==> src/rtl/line_wb_serializer_pkg.sv <==
// Shared types and sizing helpers for the line write-back serializer.
package wb_pkg;

  typedef enum logic {IDLE, BUSY} state_t;

  // Width in bits of one cache line.
  function automatic int line_w(input int offset_len);
    return 1 << (offset_len + 3);
  endfunction

  // Number of segment-wide beats in a full line.
  function automatic int beats(input int offset_len, input int segment_width);
    return line_w(offset_len) / segment_width;
  endfunction

  // Index width, never narrower than one bit.
  function automatic int idx_w(input int offset_len, input int segment_width);
    int b;
    b = beats(offset_len, segment_width);
    return (b > 1) ? $clog2(b) : 1;
  endfunction

endpackage

==> src/rtl/line_wb_serializer_if.sv <==
// Line request and beat output channel bundle.
interface line_wb_serializer_if
  import wb_pkg::*;
#(
  parameter int Offset_len    = 6,
  parameter int Segment_width = 32
);
  localparam int LINE_W = line_w(Offset_len);
  localparam int IDX_W  = idx_w(Offset_len, Segment_width);

  logic                     in_valid;
  logic                     in_ready;
  logic [LINE_W-1:0]        in_line;
  logic [IDX_W-1:0]         in_start;
  logic [IDX_W-1:0]         in_len;
  logic                     out_valid;
  logic                     out_ready;
  logic [Segment_width-1:0] out_data;
  logic [IDX_W-1:0]         out_idx;
  logic                     out_last;
  logic                     done;

  modport slave (
    input  in_valid, in_line, in_start, in_len, out_ready,
    output in_ready, out_valid, out_data, out_idx, out_last, done
  );

  modport master (
    output in_valid, in_line, in_start, in_len, out_ready,
    input  in_ready, out_valid, out_data, out_idx, out_last, done
  );
endinterface

==> src/rtl/line_wb_serializer_seg_sel.sv <==
// Combinational selection of one segment out of a line.
module line_seg_sel #(
  parameter int LINE_W        = 512,
  parameter int Segment_width = 32,
  parameter int IDX_W         = 4
) (
  input  logic [LINE_W-1:0]        line,
  input  logic [IDX_W-1:0]         idx,
  output logic [Segment_width-1:0] seg
);

  // Indexed part-select scales to any line/segment geometry.
  always_comb begin
    seg = line[int'(idx) * Segment_width +: Segment_width];
  end

endmodule

==> src/rtl/line_wb_serializer.sv <==
// Captures a cache line and streams a wrap-around run of its segments as beats.
module line_wb_serializer
  import wb_pkg::*;
#(
  parameter int Offset_len    = 6,
  parameter int Segment_width = 32
) (
  input  logic                 clk,
  input  logic                 rstn,
  line_wb_serializer_if.slave  bus
);

  localparam int LINE_W = line_w(Offset_len);
  localparam int BEATS  = beats(Offset_len, Segment_width);
  localparam int IDX_W  = idx_w(Offset_len, Segment_width);

  state_t             state_q, state_d;
  logic [LINE_W-1:0]  line_q, line_d;
  logic [IDX_W-1:0]   ptr_q, ptr_d;
  logic [IDX_W-1:0]   remain_q, remain_d;
  logic               done_q, done_d;

  // Next-state: accept a line in IDLE, advance one segment per handshake in BUSY.
  always_comb begin
    state_d  = state_q;
    line_d   = line_q;
    ptr_d    = ptr_q;
    remain_d = remain_q;
    done_d   = 1'b0;
    case (state_q)
      IDLE: begin
        if (bus.in_valid) begin
          line_d   = bus.in_line;
          ptr_d    = bus.in_start;
          remain_d = bus.in_len;
          state_d  = BUSY;
        end
      end
      BUSY: begin
        if (bus.out_ready) begin
          if (remain_q == '0) begin
            state_d = IDLE;
            done_d  = 1'b1;
          end else begin
            ptr_d    = ptr_q + 1'b1;
            remain_d = remain_q - 1'b1;
          end
        end
      end
      default: state_d = IDLE;
    endcase
    if (BEATS == 1) begin
      ptr_d    = '0;
      remain_d = '0;
    end
  end

  // State, line buffer, counters and done flop; reset drops any burst in flight.
  always_ff @(posedge clk or negedge rstn) begin
    if (!rstn) begin
      state_q  <= IDLE;
      line_q   <= '0;
      ptr_q    <= '0;
      remain_q <= '0;
      done_q   <= 1'b0;
    end else begin
      state_q  <= state_d;
      line_q   <= line_d;
      ptr_q    <= ptr_d;
      remain_q <= remain_d;
      done_q   <= done_d;
    end
  end

  line_seg_sel #(
    .LINE_W        (LINE_W),
    .Segment_width (Segment_width),
    .IDX_W         (IDX_W)
  ) u_seg_sel (
    .line (line_q),
    .idx  (ptr_q),
    .seg  (bus.out_data)
  );

  assign bus.in_ready  = (state_q == IDLE);
  assign bus.out_valid = (state_q == BUSY);
  assign bus.out_last  = (state_q == BUSY) && (remain_q == '0);
  assign bus.out_idx   = ptr_q;
  assign bus.done      = done_q;

endmodule

==> src/flat_wrapper.sv <==
// flat-port wrapper written by rule: the top's interface ports become plain ports
module line_wb_serializer_flat import wb_pkg::*;
#(
  parameter int Offset_len    = 6,
  parameter int Segment_width = 32
)
  (clk, rstn, bus_in_valid, bus_in_line, bus_in_start, bus_in_len, bus_out_ready, bus_in_ready, bus_out_valid, bus_out_data, bus_out_idx, bus_out_last, bus_done);
  line_wb_serializer_if #(.Offset_len(Offset_len), .Segment_width(Segment_width)) bus_i ();
  input  logic clk;
  input  logic rstn;
  input wire logic [$bits(bus_i.in_valid)-1:0] bus_in_valid;
  input wire logic [$bits(bus_i.in_line)-1:0] bus_in_line;
  input wire logic [$bits(bus_i.in_start)-1:0] bus_in_start;
  input wire logic [$bits(bus_i.in_len)-1:0] bus_in_len;
  input wire logic [$bits(bus_i.out_ready)-1:0] bus_out_ready;
  output wire logic [$bits(bus_i.in_ready)-1:0] bus_in_ready;
  output wire logic [$bits(bus_i.out_valid)-1:0] bus_out_valid;
  output wire logic [$bits(bus_i.out_data)-1:0] bus_out_data;
  output wire logic [$bits(bus_i.out_idx)-1:0] bus_out_idx;
  output wire logic [$bits(bus_i.out_last)-1:0] bus_out_last;
  output wire logic [$bits(bus_i.done)-1:0] bus_done;
  assign bus_i.in_valid = bus_in_valid;
  assign bus_i.in_line = bus_in_line;
  assign bus_i.in_start = bus_in_start;
  assign bus_i.in_len = bus_in_len;
  assign bus_i.out_ready = bus_out_ready;
  assign bus_in_ready = bus_i.in_ready;
  assign bus_out_valid = bus_i.out_valid;
  assign bus_out_data = bus_i.out_data;
  assign bus_out_idx = bus_i.out_idx;
  assign bus_out_last = bus_i.out_last;
  assign bus_done = bus_i.done;
  line_wb_serializer #(.Offset_len(Offset_len), .Segment_width(Segment_width)) u_core (.clk(clk), .rstn(rstn), .bus(bus_i));
endmodule
==> config.mk <==
export PLATFORM = asap7
export DESIGN_NAME = line_wb_serializer_flat
export DESIGN_NICKNAME = d
export VERILOG_FILES = /design/src/rtl/line_wb_serializer_pkg.sv /design/src/rtl/line_wb_serializer_if.sv /design/src/rtl/line_wb_serializer_seg_sel.sv /design/src/rtl/line_wb_serializer.sv /design/src/flat_wrapper.sv
export SDC_FILE = /design/constraint.sdc
export NUM_CORES = 1
export LEC_CHECK = 0
export BUFFER_PORTS_ARGS = -buffer_cell BUFx3_ASAP7_75t_R
export CORE_MARGIN = 2.5
export CORE_UTILIZATION = 57
export CORNER = BC
export DETAILED_ROUTE_END_ITERATION = 8
export PLACE_DENSITY = 0.83
export SLEW_MARGIN = 20
export SYNTH_ARGS = -nofsm -noshare
export SYNTH_HDL_FRONTEND = slang
export SYNTH_SLANG_ARGS = --single-unit
export TNS_END_PERCENT = 1
==> constraint.sdc <==
# times in ps, capacitances in fF
create_clock -name clk -period 200 [get_ports clk]
set_input_delay 10 -clock clk [delete_from_list [all_inputs] [get_ports clk]]
set_output_delay 10 -clock clk [all_outputs]
set_load 1 [all_outputs]
* Word level (Yosys, flattened, before mapping)
Index checks and enable logic that the tools add are counted.
Cells by class: add/subtract/negate cells 2, eq/ne operators 3, shift-type cells 1, muxes and demuxes 15, bitwise operators 1, reductions and logical operators 4
Operator list (count):
- 512-bit by 10-bit indexed part select with 32-bit output | 1
- 4-bit 2-to-1 mux | 6
- 4-bit one-hot mux with 2 select lines | 2
- 1-bit 2-to-1 mux | 6
- 2-bit inequality test (second input constant) | 3
- 4-bit by 1-bit adder with 4-bit output (second input constant) | 1
- 4-bit logical NOT | 1
- 4-bit by 1-bit subtractor with 4-bit output (second input constant) | 1
- 3-bit AND reduction | 1
- 1-bit one-hot mux with 2 select lines | 1
- 2-bit AND reduction | 1
- 1-bit logical AND | 1
- 1-bit NOT | 1
Storage, ports and cells: register bits after elaboration 522, output and inout bits 40, logic and storage cells 31

* Logic depth before layout (Yosys ltp)
Gate-level depths: netlist of run 1.
depth after elaboration 4, gate-level depth with buffers 7

* Hierarchy
A second synthesis of run 1 with hierarchy kept.
Unflattened totals: cell total of the unflattened synthesis 3253, area, all modules 416.769 µm²
By module, submodules not included:
- line_wb_serializer | times used 1, cells each 2286, area an instance 328.706 µm², seq. area each 197.880 µm²
- line_seg_sel | times used 1, cells each 967, area an instance 88.063 µm², seq. area each 0.000 µm²

* Least setup slack after synthesis of run 1
OpenSTA, ideal clock, no wires.
path kind flip-flop to output port, from register u_core.ptr_q[1], in the netlist u_core.bus.out_idx[1], to output port bus_out_data[11], arrival time 173.1 ps, required time 190.0 ps, path slack 16.9 ps, stages on the path, launching flop included 8, buffers on the path 3, cells stage by stage DFFASRHQNx1 BUFx6f BUFx12f AND2x2 BUFx3 OA211x2 OR5x1 OA21x2
Between the ends: longest elaborated chain between the ends 1
Ends and longest elaborated chain:
- start, declared | RTL line line_wb_serializer.sv:19 | logic [IDX_W-1:0] ptr_q, ptr_d;
- start signal, assigned | RTL line line_wb_serializer.sv:69 | ptr_q <= ptr_d;
- 512-bit by 10-bit indexed part select with 32-bit output | RTL line line_wb_serializer_seg_sel.sv:14 | seg = line[int'(idx) * Segment_width +: Segment_width];
- end, declared | RTL line flat_wrapper.sv:18 | output wire logic [$bits(bus_i.out_data)-1:0] bus_out_data;
Every way passes these cells.

* Worst setup path after layout of run 1
from register u_core.ptr_q[1], in the netlist u_core.bus.out_idx[1], to output port bus_out_data[16]
The elaborated chain is that of the path after synthesis.

==> results of run 1 <==
==> cell usage in the layout, fill, tap and decap left out, types with 3 or more instances in the layout <==
cell / instances
INVx3: 3
BUFx4f: 8
INVx4: 8
OA211x2: 260
OR4x1: 32
BUFx16f: 26
BUFx3: 616
AOI21x1: 4
NAND2x1: 298
BUFx8: 6
INVx1: 264
AND2x2: 4
BUFx10: 4
BUFx24: 5
AO221x1: 3
AND3x1: 278
AND3x2: 4
OR5x1: 11
OA21x2: 48
BUFx2: 1784
BUFx12f: 26
OR3x1: 22
NOR2x2: 3
BUFx12: 7
DFFASRHQNx1: 522
BUFx6f: 74
OA33x2: 21
NOR2x1: 220
TIEHIx1: 522
AO21x1: 480
AND2x4: 7
OR3x2: 4
==> critical path, delay by kind of cell (launching register included) <==
family	cells	cell delay, ps
compound gates	2	44
simple gates	2	55
flops	1	48
buf+inv	4	70
==> per-layer routing <==
metal | wire (µm) | track usage
M2 | 3900 | 0.325
M3 | 9670 | 0.366
M4 | 3830 | 0.0807
M5 | 2580 | 0.0802
M6 | 32 | 0.0000625
M7 | 76 | 0.00213
==> through the flow <==
stage / instances / utilization
after global routing: 5826 / 0.926
after detailed placement: 3977 / 0.703
after floorplan: 3257 / -
after global placement: 3977 / 0.703
after CTS: 4844 / 0.815
final: 5826 / 0.926
==> registers in the layout, indices dropped and copies added (netlist names) <==
signal and flops:
u_core.remain_q 4, u_core.bus.done 1, u_core.bus.out_valid 1, u_core.bus.out_idx 4
u_core.line_q 512
==> cells in the mapped netlist <==
cell         count
BUFx12f          1
AOI21x1          4
AO221x1          3
INVx4            1
BUFx6f           3
OR5x1           11
AND4x1           2
AO21x1         480
OR3x1           26
AND3x2           1
INVx2            1
OA211x2        260
BUFx2          208
NAND2x1        299
AND2x2          10
OA21x2          48
BUFx4f           5
NOR3x1           1
TIEHIx1          1
DFFASRHQNx1    522
OA33x2          21
OR4x1           32
AOI211x1         1
AO32x1           1
INVx1          267
NOR2x1         223
AND3x1         281
BUFx3           23
==> power groups by stage <==
stage | sequential, mW | clock, mW | combinational [mW]
6_report | 8.02 | 3.14 | 11.9
3_3_place_gp | 7.86 | 0 | 9.44
4_1_cts | 7.80 | 3.03 | 10.3
3_5_place_dp | 7.88 | 0 | 9.54
2_1_floorplan | 7.64 | 0 | 7.21
5_1_grt | 8.02 | 3.18 | 11.9
==> area by class of cell <==
cell class,count,area (µm²)
Clock buffer,41,11.0
Clock inverter,11,1.24
Fill cell,1516,49.1
Inverter,269,12.0
Multi-Input combinational cell,1706,161
Sequential cell,522,198
Tap cell,238,6.94
Tie cell,522,22.8
Timing Repair Buffer,2517,206
==> kinds of logic (layout without fill, tap and decap cells) <==
| family | after synthesis | count (layout) | share of synthesized area |
|---|---|---|---|
| buffers and inverters | 509 | 2838 | 0.0780 |
| and+or+nand+nor | 886 | 888 | 0.202 |
| DFF | 522 | 522 | 0.510 |
| other | 1 | 522 | 0.000113 |
| AOI/OAI and AO/OA | 818 | 818 | 0.210 |
==> timing repair <==
action / 4_1_cts / 5_1_grt
pin swaps: 24 / 136
hold buffers: 810 / 972
cloned: 4 / 3
gates resized for setup: 61 / 49
setup buffers: 1 / 7
setup endpoints to repair: 39 / 305
hold endpoints to repair: 1044 / 516
==> how the worst max path moves through the flow <==
| stage | from | cells after the start | slack [ps] | endpoint |
|---|---|---|---|---|
| finish | u_core.bus.out_idx[1] | 8 | -113 | bus_out_data[16] |
| global route | u_core.bus.out_idx[1] | 8 | -115 | bus_out_data[9] |
| CTS | u_core.bus.out_idx[1] | 8 | -97 | bus_out_data[5] |
| detailed placement | u_core.bus.out_idx[0] | 6 | -19 | bus_out_data[21] |
| global placement | u_core.bus.out_idx[0] | 7 | -19 | bus_out_data[9] |
| floorplan | u_core.bus.out_idx[1] | 7 | 17 | bus_out_data[11] |
==> metrics.md, run 1 <==
| Metric | Value |
|---|---|
| DR vias | between 40,000 and 50,000 |
| Skew-Pair Late Insertion Delay | 81 ps |
| #FFs+latches synth | roughly 520 |
| Largest net degree at the start of global routing | 103 |
| Crit path cell chain | BUFx6f, BUFx12f, BUFx12f, AND2x4, OA211x2, OR5x1, OA21x2, BUFx3 |
| CP peak stage delay | 48 ps |
| RSZ-0062 raised after global routing | true |
| Failing checks | negative hold slack, negative setup slack |
| Max-slew headroom | 0.197 |
| Power Density | 37,200 nW/µm² |
| Worst Skew | 9.07 ps |
| Clk sinks | about 520 |
| Outcome | finished, violations left |
| Cell count after synthesis | 2,736 |
| Data arrival, critical path | 303 ps |
| Sw Ratio | 0.379 |
| Min setup slack post-route | -113 ps |
| Yosys warns | 1 |
| Worst EP required | 190 ps |
| Setup crit end kind | primary output |
| Avg Vias per Cell | ~8.1 |
| Final Hold Fails | ~340 |
| Hold Path Stages | 4 |
| I/O Pins | about 560 |
| H-tree depth | 1 |
| Pwr Total | 23.0 mW |
| Fin. max-slew vios | 0 |
| # setup viols final | 254 |
| First-pass GRT wire length | a little over 20,000 µm |
| Post-DP HPWL | 10,300 µm |
| TritonRoute pass-1 iters | 5 |
| Hold worst-path end | u_core.line_q[30] |
| Post-route ant nets | 0 |
| Post-route DRC | 0 |
| Distinct cells, synth | 28 |
| Total Neg Setup Slack | -6249 ps |
| Net Switching | a little under 9 mW |
| Cell taking the most area after synthesis | DFFASRHQNx1 |
| GRT Resource Usage Total | 0.174 |
| Initial Util | 0.581 |
| Syn-to-layout area delta | 59.4% |
| Drt wl/cell | 3.45 µm |
| Share of power burned in registers | 0.348 |
| Period utilization | 1.56 |
| Die Y | slightly above 30 µm |
| Nets | 6,090 |
| Most used cell, CP | BUFx12f |
| DP Worst Slack | -19.0 ps |
| DR iter-0 viols | between 1,500 and 2,000 |
| Drt total wl | approximately 20,000 µm |
| CP Max Fanout | 10 |
| CTS root buffer | BUFx8 |
| P_int | 14.3 mW |
| Tmin final | 313 ps |
| Least-Margin Pin Slew | 257 ps |
| Area after DPL | 469 µm² |
| Register area share after synthesis | 0.510 |
| Via count of the first global-routing pass | 33,800 |
| Clock network power share | 0.137 |
| CTS tree | done |
| Core ar. | 668 µm² |
| Netlist Area Pre-Place | 388 µm² |
| R2r endpoint | u_core.line_q[38] |
| F_max | 3.20 GHz |
| Critical path's slowest cell | DFFASRHQNx1 |
| Remaining Overflow, GRT | 0 |
| Clock Path Buffers | 3 |
| Crit path kind | reg -> out |
| MaxCap Viol Count | 0 |
| # diodes | 0 |
| Combinational share of power | 0.515 |
| Setup slack, reg-to-reg | -43 ps |
| Top cells by area, synth | DFFASRHQNx1 (51%), AO21x1 (11%), OA211x2 (7.8%) |
| Synth top area share | 0.510 |
| Max VDD drop | around 18 mV |
| Worst R2R Start | u_core.bus.out_valid |
| Die area | between 900 and 1000 µm² |
| Row cnt | between 90 and 100 |
| Reg2Reg Depth | 5 |
| CTS buffer count | 28 |
| Crit path launch type | flip-flop |
| Finished Cell Area | just over 600 µm² |
| Fraction of layout cells with a size suffix above 1 | 0.524 |
| Hold_ws | -34.4 ps |
| Leak Pwr | approximately 340 nW |
| Final Wtd Congestion | 0.647 |
| Hold path startpoint | bus_in_line[30] |
| Hold Path Class | in -> reg |
| Reg clk slew, reported paths | 17 ps |
| Die W | just over 30 µm |
| Buffers on Ports | 563 |
| Synth Area per Inst | 0.142 µm² |
Power figures use the tool's default switching activity.
==> inputs of run 2 (changes only) <==
--- a/config.mk
+++ b/config.mk
@@ -6,12 +6,15 @@
 export NUM_CORES = 1
 export LEC_CHECK = 0
 export BUFFER_PORTS_ARGS = -buffer_cell BUFx3_ASAP7_75t_R
+export CELL_PAD_IN_SITES_DETAIL_PLACEMENT = 2
+export CELL_PAD_IN_SITES_GLOBAL_PLACEMENT = 2
+export CORE_ASPECT_RATIO = 0.6
 export CORE_MARGIN = 2.5
-export CORE_UTILIZATION = 57
+export CORE_UTILIZATION = 38
 export CORNER = BC
 export DETAILED_ROUTE_END_ITERATION = 8
-export PLACE_DENSITY = 0.83
-export SLEW_MARGIN = 20
+export PLACE_DENSITY_LB_ADDON = 0.1
+export SLEW_MARGIN = 25
 export SYNTH_ARGS = -nofsm -noshare
 export SYNTH_HDL_FRONTEND = slang
 export SYNTH_SLANG_ARGS = --single-unit
==> run 2 against run 1 <==
Effect of this change:
- the run now fails in global routing
- synthesized cell count unchanged
- area after synthesis unchanged
==> metrics.md, run 2 <==
| Metric | Value |
|---|---|
| Post-GRT worst EP | bus_out_data[4] |
| Exit stage | global routing |
| Buffers on Ports | about 560 |
| CTS root buffer | BUFx8 |
| Netlist Area Pre-Place | 388 µm² |
| Clock Path Buffers | 3 |
| Async set or reset register ratio after synthesis | 1.00 |
| Yosys warns | 1 |
| Error message | [ERROR DPL-0033] detailed placement checks failed during check placement. |
| CTS buffer count | 27 |
| Top cells by area, synth | DFFASRHQNx1 (51%), AO21x1 (11%), OA211x2 (7.8%) |
| I/O Pins | 564 |
| Post-DP HPWL | 11,800 µm |
| DP Worst Slack | -23.6 ps |
| WEP type | top-level output |
| Distinct cells, synth | 28 |
| Cell count after synthesis | about 2,700 |
| Cell with the most instances after synthesis | DFFASRHQNx1 |
| Placed Cells | 3,972 |
| Commonest cells in the netlist | DFFASRHQNx1 (522), AO21x1 (480), NAND2x1 (299) |
| Row cnt | 90 |
| Die Y | 29.8 µm |
| Synth Area per Inst | 0.142 µm² |
| Final Wtd Congestion | approximately 0.58 |
| Area after DPL | 469 µm² |
| Cell taking the most area after synthesis | DFFASRHQNx1 |
| Outcome | did not finish |
| #FFs+latches synth | approximately 520 |
| Synth top area share | 0.510 |
| Setup bufs post-CTS | 0 |
| Clk sinks | 522 |
| Largest net degree at the start of global routing | 73 |
| Initial Util | 0.388 |
| Top_reg_cell synth | DFFASRHQNx1 |
| Register area share after synthesis | 0.510 |
| Die W | 46.3 µm |
| H-tree depth | 1 |
## run 2: stage by stage
step | setup TNS, ps | utilization | hold slack (ps)
2_1_floorplan | 0 | - | -6.90
3_3_place_gp | -509 | 0.468 | 15.3
3_5_place_dp | -536 | 0.468 | 15.3
4_1_cts | -3316 | 0.538 | -54.9
## run 2: cell families after synthesis
kind of cell           after synthesis  synth area share
AND/OR/NAND/NOR                    886             0.202
AO/OA/AOI/OAI                      818             0.210
flip-flops                         522             0.510
buffers and inverters              509            0.0780
other                                1          0.000113
## run 2: repair_timing
item                       CTS
hold buffers               804
setup endpoints to repair   38
gates resized for setup     30
hold endpoints to repair   892
pin swaps                    4
==> inputs of run 3 (changes only) <==
--- a/config.mk
+++ b/config.mk
@@ -6,14 +6,11 @@
 export NUM_CORES = 1
 export LEC_CHECK = 0
 export BUFFER_PORTS_ARGS = -buffer_cell BUFx3_ASAP7_75t_R
-export CELL_PAD_IN_SITES_DETAIL_PLACEMENT = 2
-export CELL_PAD_IN_SITES_GLOBAL_PLACEMENT = 2
-export CORE_ASPECT_RATIO = 0.6
 export CORE_MARGIN = 2.5
-export CORE_UTILIZATION = 38
+export CORE_UTILIZATION = 40
 export CORNER = BC
 export DETAILED_ROUTE_END_ITERATION = 8
-export PLACE_DENSITY_LB_ADDON = 0.1
+export PLACE_DENSITY_LB_ADDON = 0.15
 export SLEW_MARGIN = 25
 export SYNTH_ARGS = -nofsm -noshare
 export SYNTH_HDL_FRONTEND = slang
==> run 3 against run 2 <==
Effect of this change:
- the flow now finishes, with violations (negative hold slack, negative setup slack)
==> metrics.md, run 3 (same netlist as run 1, synthesis figures left out) <==
| Metric | Value |
|---|---|
| Outcome | finished, violations left |
| Failing checks | negative hold slack, negative setup slack |
| Hold Path Class | in -> reg |
| First-pass GRT wire length | 20,000 µm |
| Family with the most delay on the worst path | buffers and inverters |
| M3 wire length | 7930 µm |
| Hold_ws | -34.5 ps |
| Fraction of layout cells with a size suffix above 1 | 0.526 |
| Largest reg by FF count | u_core.line_q |
| Buffers on Ports | 563 |
| Row cnt | 114 |
| CP Max Fanout | 10 |
| Max FFs per register | 512 |
| Critical path's slowest cell | DFFASRHQNx1 |
| Final Hold Fails | 321 |
| Final Wtd Congestion | 0.637 |
| DR vias | 40,400 |
| Remaining Overflow, GRT | 0 |
| Finished Cell Area | between 600 and 700 µm² |
| Period utilization | 1.56 |
| Initial Util | 0.405 |
| Min setup slack post-route | -111 ps |
| Max-slew headroom | 0.357 |
| Clock Path Buffers | 3 |
| Max VDD drop | 11.5 mV |
| CTS tree | done |
| H-tree depth | 1 |
| Drt wl/cell | 2.71 µm |
| Post-route DRC | 0 |
| Fillers | 4,618 |
| Reg clk slew, reported paths | roughly 16 ps |
| Die Y | between 30 and 40 µm |
| Data arrival, critical path | roughly 300 ps |
| Placed Cells | 4,029 |
| DR iter-0 viols | 1,158 |
| Tmin final | 311 ps |
| Multi-input logic area | 160 µm² |
| I/O Pins | 564 |
| Syn-to-layout area delta | 59.7% |
| Worst Skew | 9.51 ps |
| Setup crit end kind | primary output |
| Util after Layout | 0.647 |
| Skew-Pair Late Insertion Delay | 80 ps |
| Total Neg Setup Slack | -4246 ps |
| Area after DPL | 470 µm² |
| TritonRoute pass-1 iters | 4 |
| CTS buffer count | 29 |
| Post-route ant nets | 0 |
| Worst EP required | 190 ps |
| Crit path kind | reg -> out |
| Crit path cell chain | BUFx3, BUFx12f, BUFx12f, BUFx6f, NAND2x1, OA211x2, OR3x1, AND3x1, BUFx3 |
| # setup viols final | 119 |
| # diodes | 0 |
| Wire length on M2 | 4900 µm |
| Die area | 1310 µm² |
| Least-Margin Pin Slew | 206 ps |
| Power Density | 36,000 nW/µm² |
| CP peak stage delay | 49 ps |
| Post-DP HPWL | 11,100 µm |
| RSZ-0062 raised after global routing | true |
| Reg area | 198 µm² |
| Clk sinks | between 500 and 600 |
| F_max | 3.21 GHz |
| Die W | 36.1 µm |
| GRT Resource Usage Total | 0.126 |
| Avg Vias per Cell | 6.84 |
| Most common cell after layout, fill and taps aside | BUFx2 |
| Worst path buffer plus inverter count | 5 |
| CTS root buffer | BUFx8 |
| Nets | 6,119 |
| Via count of the first global-routing pass | about 31,000 |
| Drt total wl | 16,000 µm |
| Largest net degree at the start of global routing | 67 |
| Leak Pwr | 343 nW |
| Routed wire length on M4 | 2250 µm |
| Core ar. | 957 µm² |
| Commonest cells after routing, fill and taps aside | BUFx2 (1,807), BUFx3 (636), DFFASRHQNx1 (522), TIEHIx1 (522), AO21x1 (480) |
| Non-Filler Instances | between 5,000 and 6,000 |
| Crit path launch type | flip-flop |
| Fin. max-slew vios | 0 |
| MaxCap Viol Count | 0 |
[run 3: worst min-delay path, delay by kind of cell]
family	cells	cell delay, ps
compound gates	1	14
buf+inv	3	34
[run 3: cell type report]
class,instances,share of cell area
Tap cell,286,0.0135
Multi-Input combinational cell,1704,0.259
Inverter,269,0.0193
Tie cell,522,0.0368
Sequential cell,522,0.319
Clock buffer,40,0.0179
Clock inverter,13,0.00228
Timing Repair Buffer,2547,0.332
[run 3: routing by layer]
layer | track usage | share of wire
M5 | 0.0420 | 0.055
M6 | 0 | 0
M2 | 0.266 | 0.31
M4 | 0.0534 | 0.14
M3 | 0.255 | 0.50
M7 | 0 | 0
[run 3: path summary, 6_finish.rpt]
kind / end / startpoint / slack (ps) / cells after the start
max: bus_out_data[19] / u_core.bus.out_idx[1] / -111 / 9
min: u_core.line_q[69] / bus_in_line[69] / -34 / 4
max reg2reg: u_core.line_q[426] / u_core.bus.out_valid / -29 / 6
min reg2reg: u_core.line_q[113] / u_core.line_q[113] / 48 / 2
max in group asynchronous: u_core.line_q[261] / rstn / 59 / 7
min in group asynchronous: u_core.line_q[51] / rstn / 5 / 5
[run 3: through the flow]
step	power, mW	worst slack (ps)
2_1_floorplan	14.8	16.9
3_3_place_gp	17.5	-28.8
3_5_place_dp	17.5	-28.9
4_1_cts	21.4	-105
5_1_grt	22.8	-118
6_report	22.3	-111
[run 3: report_power, final]
part           internal (mW)  leakage, nW  switching [mW]
Clock                   1.62         12.0            1.50
Sequential              6.51         60.6            1.33
Combinational           6.22          270            5.13
Total                   14.3          343            7.96
[run 3: what timing repair did]
item | CTS | global route
hold endpoints to repair | 1044 | 521
setup buffers | 3 | 8
setup endpoints to repair | 39 | 176
resized for setup | 42 | 31
cloned | 1 | 2
hold buffers | 821 | 986
pin swaps | 1 | 5
